$ cat config.mk
export PLATFORM = asap7
export DESIGN_NAME = regfile_wb_arbiter
export DESIGN_NICKNAME = d
export VERILOG_FILES = /design/src/rtl/regfile_wb_arbiter.sv
export SDC_FILE = /design/constraint.sdc
export NUM_CORES = 1
export LEC_CHECK = 0
export BUFFER_PORTS_ARGS = -buffer_cell BUFx3_ASAP7_75t_R
export CAP_MARGIN = 30
export CORE_MARGIN = 1.2
export CORE_UTILIZATION = 45
export CORNER = TC
export CTS_CLUSTER_SIZE = 16
export DETAILED_ROUTE_END_ITERATION = 8
export PLACE_DENSITY = 0.85
export SKIP_LAST_GASP = 1
export SLEW_MARGIN = 40
export SYNTH_ARGS = -nofsm -noshare
export SYNTH_HDL_FRONTEND = slang
export SYNTH_SLANG_ARGS = --single-unit
$ cat constraint.sdc
# times in ps, capacitances in fF
create_clock -name clk -period 238 [get_ports clk]
set_input_delay 11.9 -clock clk [delete_from_list [all_inputs] [get_ports clk]]
set_output_delay 11.9 -clock clk [all_outputs]
set_load 0.5 [all_outputs]
$ cat src/rtl/regfile_wb_arbiter.sv
// Round-robin arbiter sharing the register-file write port between ALU (src0) and LSU (src1); FRISCV_RF_CLEAR_EN adds a post-reset x1..xN clear sweep.
// Latency: an accepted request appears on rf_we/rf_addr_w/rf_data_w one cycle later.
// Backpressure: srcN_ready is the combinational grant; a losing source holds its request, nothing is buffered.
module regfile_wb_arbiter #(
    parameter int ARCH               = 32,
    parameter int REGFILE_ADDR_WIDTH = 5,
    parameter int REGFILE_DEPTH      = 32,
    parameter int CNT_WIDTH          = 16
) (
    input  logic                          clk,
    input  logic                          rst_n,
    input  logic                          src0_valid,
    output logic                          src0_ready,
    input  logic [REGFILE_ADDR_WIDTH-1:0] src0_addr,
    input  logic [ARCH-1:0]               src0_data,
    input  logic                          src1_valid,
    output logic                          src1_ready,
    input  logic [REGFILE_ADDR_WIDTH-1:0] src1_addr,
    input  logic [ARCH-1:0]               src1_data,
    output logic                          rf_we,
    output logic [REGFILE_ADDR_WIDTH-1:0] rf_addr_w,
    output logic [ARCH-1:0]               rf_data_w,
    output logic                          init_done,
    output logic [CNT_WIDTH-1:0]          conflict_cnt
);

    typedef struct packed {
        logic                          we;
        logic [REGFILE_ADDR_WIDTH-1:0] addr;
        logic [ARCH-1:0]               data;
    } wr_t;

    wr_t                           wr_q;
    wr_t                           wr_d;
    logic                          last_grant;
    logic                          run;
    logic                          sweep_active;
    logic [REGFILE_ADDR_WIDTH-1:0] sweep_addr;
    logic                          grant0;
    logic                          grant1;
    logic                          xfer0;
    logic                          xfer1;
    logic [CNT_WIDTH-1:0]          cnt_q;

    // x0 and addresses past the implemented depth are accepted but never written
    function automatic logic addr_ok(input logic [REGFILE_ADDR_WIDTH-1:0] a);
        return (a != '0) && (32'(a) < 32'(REGFILE_DEPTH));
    endfunction

`ifdef FRISCV_RF_CLEAR_EN
    typedef enum logic {ST_INIT, ST_RUN} state_t;

    localparam logic [REGFILE_ADDR_WIDTH-1:0] LAST_IDX = REGFILE_ADDR_WIDTH'(REGFILE_DEPTH - 1);

    state_t                        state_q;
    state_t                        state_d;
    logic [REGFILE_ADDR_WIDTH-1:0] clr_idx_q;
    logic [REGFILE_ADDR_WIDTH-1:0] clr_idx_d;

    always_ff @(posedge clk or negedge rst_n) begin
        if (!rst_n) begin
            state_q   <= ST_INIT;
            clr_idx_q <= REGFILE_ADDR_WIDTH'(1);
        end else begin
            state_q   <= state_d;
            clr_idx_q <= clr_idx_d;
        end
    end

    always_comb begin
        state_d   = state_q;
        clr_idx_d = clr_idx_q;
        if (state_q == ST_INIT) begin
            clr_idx_d = clr_idx_q + 1'b1;
            if (clr_idx_q == LAST_IDX) begin
                state_d = ST_RUN;
            end
        end
    end

    assign run          = (state_q == ST_RUN);
    assign sweep_active = (state_q == ST_INIT);
    assign sweep_addr   = clr_idx_q;
`else
    assign run          = 1'b1;
    assign sweep_active = 1'b0;
    assign sweep_addr   = '0;
`endif

    // last_grant holds the index of the most recently accepted source
    assign grant0 = src0_valid && (!src1_valid || last_grant);
    assign grant1 = src1_valid && (!src0_valid || !last_grant);

    assign src0_ready = run && grant0;
    assign src1_ready = run && grant1;
    assign xfer0      = src0_valid && src0_ready;
    assign xfer1      = src1_valid && src1_ready;

    always_comb begin
        wr_d    = wr_q;
        wr_d.we = 1'b0;
        if (sweep_active) begin
            wr_d.we   = 1'b1;
            wr_d.addr = sweep_addr;
            wr_d.data = '0;
        end else if (xfer0) begin
            if (addr_ok(src0_addr)) begin
                wr_d.we   = 1'b1;
                wr_d.addr = src0_addr;
                wr_d.data = src0_data;
            end
        end else if (xfer1) begin
            if (addr_ok(src1_addr)) begin
                wr_d.we   = 1'b1;
                wr_d.addr = src1_addr;
                wr_d.data = src1_data;
            end
        end
    end

    always_ff @(posedge clk or negedge rst_n) begin
        if (!rst_n) begin
            wr_q       <= '0;
            last_grant <= 1'b1;
            cnt_q      <= '0;
        end else begin
            wr_q <= wr_d;
            if (xfer0) begin
                last_grant <= 1'b0;
            end else if (xfer1) begin
                last_grant <= 1'b1;
            end
            if (run && src0_valid && src1_valid && (cnt_q != '1)) begin
                cnt_q <= cnt_q + 1'b1;
            end
        end
    end

    assign rf_we        = wr_q.we;
    assign rf_addr_w    = wr_q.addr;
    assign rf_data_w    = wr_q.data;
    assign conflict_cnt = cnt_q;
    assign init_done    = run;

endmodule

# Word level (Yosys, flattened, before mapping)
# Cells that the tools add are included.
# op_classes
n_addsub,1
n_eq_ne,2
mux,6
n_reduce_logical,16
# op_table
op,count
38-bit two-way mux,4
16-bit by 1-bit adder with 16-bit output (second input constant),1
16-bit != test (second input constant),1
5-bit nonzero test,2
1-bit logical AND,6
2-bit nonzero test,2
1-bit zero test,3
3-bit AND reduction,1
1-bit logical OR,2
1-bit two-way mux,2
2-bit by 1-bit != test with 1-bit output (second input constant),1
# totals
ff_bits,55
inputBits,78

# Longest topological paths before layout
# Gate-level depths: netlist (run 1).
# logic_depth
ltp_word,6
depth_mapped,6

# Worst setup path after synthesis (run 1)
# Ideal clock, no wire load.
# synth_timing
path_kind,reg-to-reg
from,"reg cnt_q[1], in the netlist conflict_cnt[1]"
to,"reg cnt_q[11], in the netlist conflict_cnt[11]"
setup_ps,25.1
arrival_time_ps,233.1
required_ps,212.9
setup_slack_ps,-20.2
stages_incl_launch_ff,6
path_buffers,1
period_less_slack_ps,258.2
path_cell_list,DFFASRHQNx1 > OR4x1 > BUFx3 > OR4x1 > OR4x1 > XNOR2x1
# synth_between
elab_chain_len,2
word_cells_on_any_way,3
classes_between,add/sub: 1; eq/ne: 1; reduce/logical: 1
# synth_lines
element,line,text
"start, declared",43,logic [CNT_WIDTH-1:0] cnt_q;
"start signal, assigned",134,cnt_q <= cnt_q + 1'b1;
"parallel branches: the longest is 2 deep, another holds 16-bit by 1-bit adder with 16-bit output",n/a,
# Several ways; the timed one is not identified.
# A chain may end at the register's enable or synchronous reset.

# Worst setup path after layout (run 1)
# layout_timing
from,reg last_grant
to,out src0_ready
# layout_between
elab_chain_len,2
# layout_lines
element,line,text
"start, declared",35,logic last_grant;
"start signal, assigned",124,last_grant <= 1'b1;
"start signal, assigned",129,last_grant <= 1'b0;
"start signal, assigned",131,last_grant <= 1'b1;
1-bit logical OR,91,assign grant0 = src0_valid && (!src1_valid || last_grant);
1-bit logical AND,91,
"end, declared",13,"output logic src0_ready,"
# No other way between the ends.

==> summary.txt, run 1 <==
Synthesis
  • Yosys top cell by area: DFFASRHQNx1
  • List of most frequent post-synthesis cells: 57 x INVx1, 55 x DFFASRHQNx1, 32 x AO32x1
  • Sequential fraction of the synthesis area: 51.77%
  • Post-synth top area share: 51.77%
  • Syn. warnings: 1
  • Post-Syn Area per Cell: 0.1508 µm²
  • Synth Instances: 267
  • #FFs+latches synth: 55
  • Ys flop type: DFFASRHQNx1
  • Synth Cell Area: 40.27 µm²
  • Most area-consuming cells after synthesis: DFFASRHQNx1 52%, AO32x1 9.3%, INVx1 6.2%
  • Post-synth ARST share: 100.0%
  • Most frequent cell after synthesis: INVx1
  • Distinct cell type count after synthesis: 28

Worst setup path
  • Endpoint class of the critical path: output port
  • Worst Path Max Fanout: 38
  • Slowest-stage cell, CP: DFFASRHQNx1
  • Startpoint types: register
  • CP top delay family: flip-flops
  • Slowest stage delay, CP: 72 ps
  • CP bufs+invs: 2
  • Crit-path cells: NAND2x1 > AND2x2 > BUFx12f > BUFx6f
  • Crit Path Class: reg -> out
  • CP required: 226 ps
  • Crit path DAT: 245 ps

STA
  • Fin. Hold Viols: 0
  • Unrepaired setup endpoints after global routing: true
  • Slew @ Worst Pin: 148.8 ps
  • Max-slew headroom: 53.50%
  • Min cycle time layout: 257.0 ps
  • Max Clk Rate: 3.891 GHz
  • Setup WS post-layout: -19.03 ps
  • Final Skew: 5.740 ps
  • # setup viols final: 36
  • Final number of max-transition violations: 0
  • Crit share post-route: 108.0%

Placed design
  • Cell total after placement: 533
  • DP HPWL: 787.9 µm
  • Placer Congestion: 0.5113
  • Port bufs: 133

Cells and area
  • Synth-to-Final Area Change: 68.14%
  • Share of cells above drive strength 1: 55.50%
  • Nets: 678
  • Fill cells: 340
  • Ant. Diodes: 0
  • Final Non-Filler Cells: 668

Detailed routing
  • Routed vias/inst: 6.292
  • Wirelength per Cell: 1.982 µm
  • Final antenna-violating net count: 0
  • Initial DRT Pass Iterations: 4
  • Vias: 4203
  • # DRC: 0
  • Initial DRC count: 104
  • Detailed Route WL: 1324 µm

Die
  • Core ar.: 86.26 µm²
  • Die W: 11.86 µm
  • Die area: 140.6 µm²
  • Die Ht: 11.86 µm
  • Row cnt: 34
  • Starting Density: 46.69%
  • Ports: 135

Global route
  • Largest net degree at the start of global routing: 39
  • Total GRT Usage: 10.73%
  • First-pass GRT wire length: 1922 µm
  • GRT overflow: 0
  • Vias in the first global route: 3891

Pwr
  • Total power: 0.0008888 W
  • Pleak: 51.49 nW
  • PD cells: 13130 mW/mm²
  • VDD IR-drop max: 3.969 mV

CTS
  • Total clock sinks: 55
  • Skew-Pair Late Insertion Delay: 57 ps
  • CTS clock-pin slew for the worst setup and hold paths: 44 ps
  • H-tree Lvls: 2
  • Root buf cell: BUFx2
  • CTS Buf Count: 5
  • CTS tree: done
  • Clock Path Buffers: 2

Job
  • Max-cap violation count: 0

Run status
  • Status: complete, but fails checks
  • Failing checks: setup timing

Hold path
  • Hold Crit Class: in -> reg
-- logic make-up (layout without fill, tap and decap cells) --
logic type	count (synthesis)	count (layout)	synth area share (%)
compound gates	76	76	20.49
buf+inv	75	353	11.15
simple gates	49	49	12.02
flops	55	55	51.77
xor+xnor	11	11	4.453
other cells	1	56	0.1086
-- cell usage in the layout, fill, tap and decap left out --
cell type,Yosys,layout
AO21x2,16,16
AO32x1,32,32
BUFx8,0,1
XNOR2x1,2,2
NOR3x1,3,2
OR4x1,11,10
OR5x1,3,3
BUFx2,11,127
AOI21x1,2,2
BUFx12f,2,2
OA211x2,1,1
OR3x1,7,7
XNOR2x2,9,9
AND2x2,3,3
NOR2x1,6,5
AOI22x1,5,5
BUFx6f,4,2
INVx1,57,57
OR4x2,0,1
OR2x2,1,1
AND4x1,2,2
BUFx3,1,162
NOR2x2,1,2
BUFx10,0,2
AND3x1,4,3
OAI21x1,1,1
AO21x1,17,17
OA21x2,2,2
NOR3x2,0,1
DFFASRHQNx1,55,55
AND3x2,0,1
TIEHIx1,1,56
NAND2x1,8,8
-- repair_timing --
action                     CTS  global route
setup buffers                4             2
hold endpoints to repair    72            15
resized for setup            3             7
setup endpoints to repair   13            52
hold buffers               107            15
pin swaps                    8             8
-- cell type report --
cell class,count,area (µm²),area share [%]
Sequential cell,55,20.85,30.79
Tap cell,68,1.983,2.929
Timing Repair Buffer,289,24.09,35.57
Tie cell,56,2.449,3.618
Inverter,57,2.493,3.682
Clock buffer,7,0.7436,1.098
Multi-Input combinational cell,136,15.10,22.31
-- metrics by stage --
step	setup TNS, ps	utilization (%)	hold slack, ps	instance area, µm²	setup WS [ps]
final	-155.3	78.50	2.295	67.71	-19.03
after global routing	-406.8	78.50	-0.3190	67.71	-29.09
after floorplan	-97.20	-	-14.77	42.70	-19.88
after global placement	-32.47	66.06	27.67	56.98	-9.627
after detailed placement	-60.77	66.06	28.31	56.98	-14.89
after CTS	-58.54	76.47	0.09374	65.96	-13.19
-- tightest hold or removal path: stages --
cell    delay, ps
BUFx2          15
BUFx3          16
AO32x1         22
AO21x1         18
-- layer usage --
metal / vias up / wire, µm / GRT usage, %
M4: 79 / 210 / 3.530
M5: 2 / 70 / 2.989
M7: - / 4 / 0
M1: 1526 / - / -
M6: 2 / 0 / 0
M2: 2156 / 372 / 21.66
M3: 438 / 664 / 23.85
-- where the power goes --
part           total, W  switching, W  internal (W)
clock          0.000130     0.0000772     0.0000533
sequential     0.000335     0.0000251      0.000310
combinational  0.000423      0.000173      0.000250
-- final timing paths --
path / start / end / slack [ps] / depth (start not counted)
worst max-delay path: last_grant$_DFFE_PN1P_ / src0_ready / -19 / 4
worst min-delay path: src0_data[1] / rf_data_w[1]$_DFFE_PN0P_ / 2 / 4
worst max register to register: conflict_cnt[3]$_DFFE_PN0P_ / conflict_cnt[10]$_DFFE_PN0P_ / -14 / 4
worst min register to register: rf_addr_w[3]$_DFFE_PN0P_ / rf_addr_w[3]$_DFFE_PN0P_ / 65 / 2
max in group asynchronous: rst_n / last_grant$_DFFE_PN1P_ / 122 / 5
min in group asynchronous: rst_n / rf_data_w[3]$_DFFE_PN0P_ / 9 / 5
-- registers in the layout, indices dropped and copies added (netlist names) --
name / cells
conflict_cnt: 16
last_grant: 1
rf_addr_w: 5
rf_data_w: 32
rf_we: 1
(Power assumes the default switching activity.)
==> run 2: changes to the inputs <==
--- a/config.mk
+++ b/config.mk
@@ -13,6 +13,7 @@
 export CTS_CLUSTER_SIZE = 16
 export DETAILED_ROUTE_END_ITERATION = 8
 export PLACE_DENSITY = 0.85
+export RECOVER_POWER = 100
 export SKIP_LAST_GASP = 1
 export SLEW_MARGIN = 40
 export SYNTH_ARGS = -nofsm -noshare
==> run 2 against run 1 <==
Against the previous run:
- clock power is essentially flat
- worst hold slack gained 0.20 ps
- worst setup slack lost 0.85 ps
- highest routed layer unchanged
- the run still ends with setup timing unresolved
==> summary.txt, run 2 (synthesis results as in run 1) <==
Global route
  • GRT M3 Usage: 23.85%
  • First-pass GRT wire length: 1922 µm
  • Total GRT Usage: 10.73%
  • GRT Max-Usage Layer: M3
  • GRT overflow: 0
  • GRT M2 Usage: 21.66%
  • Largest net degree at the start of global routing: 39
  • Vias in the first global route: 3891
  • Grt M4 use: 3.530%

Pwr
  • Clock power frac: 15.0%
  • VDD IR-drop max: 3.974 mV
  • Sw Share: 31.44%
  • PD cells: 12980 mW/mm²
  • Total power: 0.0008678 W
  • Sw Pwr: 0.0002729 W
  • Pleak: 49.38 nW
  • Logic pwr share: 46.4%
  • Cell internal pwr: 0.0005949 W
  • Reg power frac: 38.6%

CTS
  • CTS tree: done
  • H-tree Lvls: 2
  • Root buf cell: BUFx2
  • CTS clock-pin slew for the worst setup and hold paths: 44 ps
  • Total clock sinks: 55
  • CTS Buf Count: 5
  • Clock Path Buffers: 2
  • Skew-Pair Late Insertion Delay: 56 ps

Detailed routing
  • Initial DRT Pass Iterations: 4
  • Detailed Route WL: 1322 µm
  • Vias: 4176
  • Wirelength per Cell: 1.979 µm
  • Routed vias/inst: 6.251
  • Final antenna-violating net count: 0
  • Initial DRC count: 107
  • # DRC: 0

Placed design
  • Cell total after placement: 533
  • DP HPWL: 787.9 µm
  • Port bufs: 133
  • Placer Congestion: 0.5113

STA
  • Final number of max-transition violations: 0
  • Unrepaired setup endpoints after global routing: true
  • # setup viols final: 39
  • Slew @ Worst Pin: 149.3 ps
  • Min cycle time layout: 257.9 ps
  • Fin. Hold Viols: 0
  • Min Hold Slack: 2.493 ps
  • Setup WS post-layout: -19.88 ps
  • Max-slew headroom: 53.35%
  • Crit share post-route: 108.4%
  • Final Skew: 5.524 ps
  • Max Clk Rate: 3.878 GHz

Die
  • Die Ht: 11.86 µm
  • Die area: 140.6 µm²
  • Ports: 135
  • Row cnt: 34
  • Starting Density: 46.69%
  • Die W: 11.86 µm
  • Core ar.: 86.26 µm²

Cells and area
  • Nets: 678
  • Final Non-Filler Cells: 668
  • Synth-to-Final Area Change: 66.00%
  • Final core utilization: 77.50%
  • Fill cells: 375
  • Share of cells above drive strength 1: 55.50%
  • Ant. Diodes: 0
  • Highest-count cells in the layout ignoring fill and taps: 182 x BUFx2, 108 x BUFx3, 57 x INVx1, 56 x TIEHIx1, 55 x DFFASRHQNx1
  • Max reg flops: 32
  • Most common cell after layout, fill and taps aside: BUFx2

Hold path
  • Hold Crit Class: in -> reg
  • Worst hold path cell count: 4
  • Min-delay src: src0_data[1]

Run status
  • Status: complete, but fails checks
  • Failing checks: setup timing

Worst setup path
  • Critical R2R Launch: last_grant$_DFFE_PN1P_
  • Reg2reg path depth: 5
  • R2R Setup Slk: -14 ps
  • Crit path DAT: 246 ps
  • CP required: 226 ps
  • Crit Path Class: reg -> out
  • Crit path launch: last_grant$_DFFE_PN1P_
  • Worst Path Max Fanout: 38
  • Startpoint types: register
  • Endpoint class of the critical path: output port

Job
  • Max-cap violation count: 0
-- run 2: per-stage QoR --
stage	area (µm²)	TNS [ps]	setup slack [ps]
after global routing	66.85	-488.3	-28.19
after detailed placement	56.98	-60.77	-14.89
after floorplan	42.70	-97.20	-19.88
final	66.85	-284.1	-19.88
after CTS	65.96	-58.54	-13.19
after global placement	56.98	-32.47	-9.627
-- run 2: cell type report --
type                    instances  area, µm²  share of cell area, %
clock buffers                   7     0.7436                  1.112
tie cells                      56      2.449                  3.664
inverters                      57      2.493                  3.730
flip-flops and latches         55      20.85                  31.19
well taps                      68      1.983                  2.966
repair buffers                289      23.23                  34.74
multi-input cells             136      15.10                  22.60
-- run 2: path summary, 6_finish.rpt --
kind | to
worst max-delay path | src0_ready
worst min register to register | rf_addr_w[3]$_DFFE_PN0P_
max in group asynchronous | last_grant$_DFFE_PN1P_
worst min-delay path | rf_data_w[1]$_DFFE_PN0P_
worst max register to register | rf_data_w[13]$_DFFE_PN0P_
min in group asynchronous | rf_data_w[3]$_DFFE_PN0P_
-- run 2: critical path, cell delays in order, from the launching register on --
cell	delay, ps
DFFASRHQNx1	72
NAND2x1	27
AND2x2	28
BUFx12f	21
BUFx6f	26
-- run 2: power groups by stage --
| stage | registers [W] | logic [W] | clock network, W |
|---|---|---|---|
| 6_report | 0.000335 | 0.000403 | 0.000130 |
| 2_1_floorplan | 0.000356 | 0.000170 | 0 |
| 4_1_cts | 0.000335 | 0.000407 | 0.000131 |
| 5_1_grt | 0.000338 | 0.000422 | 0.000138 |
| 3_3_place_gp | 0.000343 | 0.000359 | 0 |
| 3_5_place_dp | 0.000345 | 0.000362 | 0 |
-- run 2: layer usage --
metal | routed length, µm | share of wire [%] | up-vias
M7 | 4 | 0.30 | -
M6 | 0 | 0 | 2
M5 | 66 | 5.0 | 2
M4 | 204 | 15 | 79
M3 | 669 | 51 | 429
M2 | 375 | 28 | 2138
M1 | - | - | 1526
-- run 2: repair_timing --
action	in CTS	in global routing
setup endpoints to repair	13	52
pin swaps	8	8
setup buffers	4	2
hold buffers	107	15
gates cloned	0	0
endpoints found under the hold margin	72	15
gates resized for setup	3	7
==> run 3: changes to the inputs <==
--- a/config.mk
+++ b/config.mk
@@ -12,7 +12,7 @@
 export CORNER = TC
 export CTS_CLUSTER_SIZE = 16
 export DETAILED_ROUTE_END_ITERATION = 8
-export PLACE_DENSITY = 0.85
+export PLACE_DENSITY = 0.9
 export RECOVER_POWER = 100
 export SKIP_LAST_GASP = 1
 export SLEW_MARGIN = 40
==> run 3 against run 2 <==
Against the previous run:
- the run still ends with setup timing unresolved
- total power is 2.8% higher
- sequential share of layout area shrank 0.71 points
- routed wire length rose by 4.6%
- critical endpoint is now rf_data_w[4]$_DFFE_PN0P_
- highest routed layer is now M5
==> summary.txt, run 3 (synthesis results as in run 1) <==
Run status
  • Status: complete, but fails checks
  • Failing checks: setup timing

Global route
  • Total GRT Usage: 11.11%
  • GRT M3 Usage: 25.51%
  • Grt M4 use: 3.212%
  • GRT Max-Usage Layer: M3
  • Vias in the first global route: 4023
  • Largest net degree at the start of global routing: 34
  • GRT overflow: 0
  • First-pass GRT wire length: 1988 µm
  • GRT M2 Usage: 21.68%

Die
  • Starting Density: 46.69%
  • Ports: 135
  • Die area: 140.6 µm²
  • Die W: 11.86 µm
  • Core ar.: 86.26 µm²
  • Die Ht: 11.86 µm
  • Row cnt: 34

Detailed routing
  • # DRC: 0
  • Wirelength per Cell: 2.001 µm
  • Initial DRT Pass Iterations: 4
  • Final antenna-violating net count: 0
  • Vias: 4360
  • Initial DRC count: 122
  • Routed vias/inst: 6.310
  • Detailed Route WL: 1383 µm

Pwr
  • Pleak: 50.77 nW
  • Total power: 0.0008918 W
  • VDD IR-drop max: 4.945 mV
  • PD cells: 13040 mW/mm²

Worst setup path
  • Crit Path Class: reg -> reg
  • Crit path DAT: 292 ps
  • Endpoint class of the critical path: register
  • Slowest-stage cell, CP: DFFASRHQNx1
  • CP top delay family: compound AO/OA/AOI/OAI gates
  • Crit-path cells: BUFx2 > OA211x2 > NOR2x2 > BUFx5 > AO21x1
  • CP bufs+invs: 2
  • Worst Path Max Fanout: 33
  • CP required: 278 ps
  • Slowest stage delay, CP: 72 ps
  • Startpoint types: register

CTS
  • CTS tree: done
  • Root buf cell: BUFx2
  • CTS clock-pin slew for the worst setup and hold paths: 47 ps
  • Skew-Pair Late Insertion Delay: 58 ps
  • H-tree Lvls: 2
  • Total clock sinks: 55
  • CTS Buf Count: 5
  • Clock Path Buffers: 2

Cells and area
  • Nets: 700
  • Highest-count cells in the layout ignoring fill and taps: 193 x BUFx2, 118 x BUFx3, 57 x INVx1, 56 x TIEHIx1, 55 x DFFASRHQNx1
  • Most common cell after layout, fill and taps aside: BUFx2
  • Ant. Diodes: 0
  • Fill cells: 345
  • Share of cells above drive strength 1: 57.30%
  • Synth-to-Final Area Change: 69.88%
  • Finished Cell Area: 68.41 µm²
  • Max reg flops: 32

STA
  • Max Clk Rate: 3.961 GHz
  • Fin. Hold Viols: 0
  • Crit share post-route: 106.1%
  • Setup WS post-layout: -14.46 ps
  • Slew @ Worst Pin: 133.2 ps
  • Final Skew: 6.234 ps
  • # setup viols final: 44
  • Max-slew headroom: 58.37%
  • Final number of max-transition violations: 0
  • Min cycle time layout: 252.5 ps
  • Unrepaired setup endpoints after global routing: true

Placed design
  • DP HPWL: 817.8 µm
  • Port bufs: 133
  • Area post-placement: 57.07 µm²
  • Placer Congestion: 0.5102

Hold path
  • Hold Crit Class: in -> reg

Job
  • Max-cap violation count: 0
## run 3: cell types whose count changed in the layout (fill, tap and decap cells not counted)
cell	before	now
AND3x1	3	2
AND3x2	1	2
BUFx10	2	1
BUFx12f	2	0
BUFx2	182	193
BUFx3	108	118
BUFx4f	0	1
BUFx5	0	1
BUFx6f	1	3
INVx3	0	1
## run 3: worst paths after layout
check	from	to	cells past startpoint	slack, ps
hold reg to reg	rf_addr_w[1]$_DFFE_PN0P_	rf_addr_w[1]$_DFFE_PN0P_	2	64
max in group asynchronous	rst_n	last_grant$_DFFE_PN1P_	5	129
setup / recovery	last_grant$_DFFE_PN1P_	rf_data_w[4]$_DFFE_PN0P_	5	-14
hold / removal	src0_data[14]	rf_data_w[14]$_DFFE_PN0P_	4	3
setup reg to reg	last_grant$_DFFE_PN1P_	rf_data_w[4]$_DFFE_PN0P_	5	-14
min in group asynchronous	rst_n	conflict_cnt[8]$_DFFE_PN0P_	5	33
## run 3: repair_timing
action | in CTS | in global routing
setup endpoints to repair | 13 | 41
pin swaps | 12 | 14
hold endpoints to repair | 68 | 20
setup buffers | 6 | 9
gates resized for setup | 2 | 8
hold buffers | 110 | 23
gates cloned | 0 | 1
## run 3: metal layers
layer  routed length (µm)  share of wire [%]
M2                    386                 28
M3                    707                 51
M4                    210                 15
M5                     80                5.8
M6                      0                  0
M7                      0                  0
## run 3: report_power, final
group          leakage [nW]  internal [W]  switching [W]
Combinational          40.0      0.000243       0.000177
Clock                 0.964     0.0000550      0.0000816
Sequential             9.79      0.000310      0.0000250
Total                  50.8      0.000608       0.000284
## run 3: final cells by class
class	count	area (µm²)	area share, %
clock buffer	7	0.7436	1.087
tap	68	1.983	2.899
sequential	55	20.85	30.48
timing repair buffer	311	24.70	36.10
inverter	57	2.493	3.644
tie	56	2.449	3.581
clock inverter	1	0.07290	0.1066
multi-input combinational	136	15.12	22.10
## run 3: worst min-delay path: stages
cell and delay [ps]:
BUFx2 15, BUFx3 16, AO32x1 22, AO21x1 19
## run 3: per-stage QoR
stage	worst slack [ps]	instances	hold slack [ps]	setup TNS [ps]	utilization [%]
floorplan	-19.88	322	-14.77	-97.20	-
global placement	-9.391	534	24.57	-36.59	66.16
detailed placement	-14.77	534	25.24	-65.41	66.16
CTS	-11.66	658	-15.09	-66.65	77.18
global route	-18.86	691	0.3214	-561.2	79.31
finish	-14.46	691	2.783	-348.2	79.31
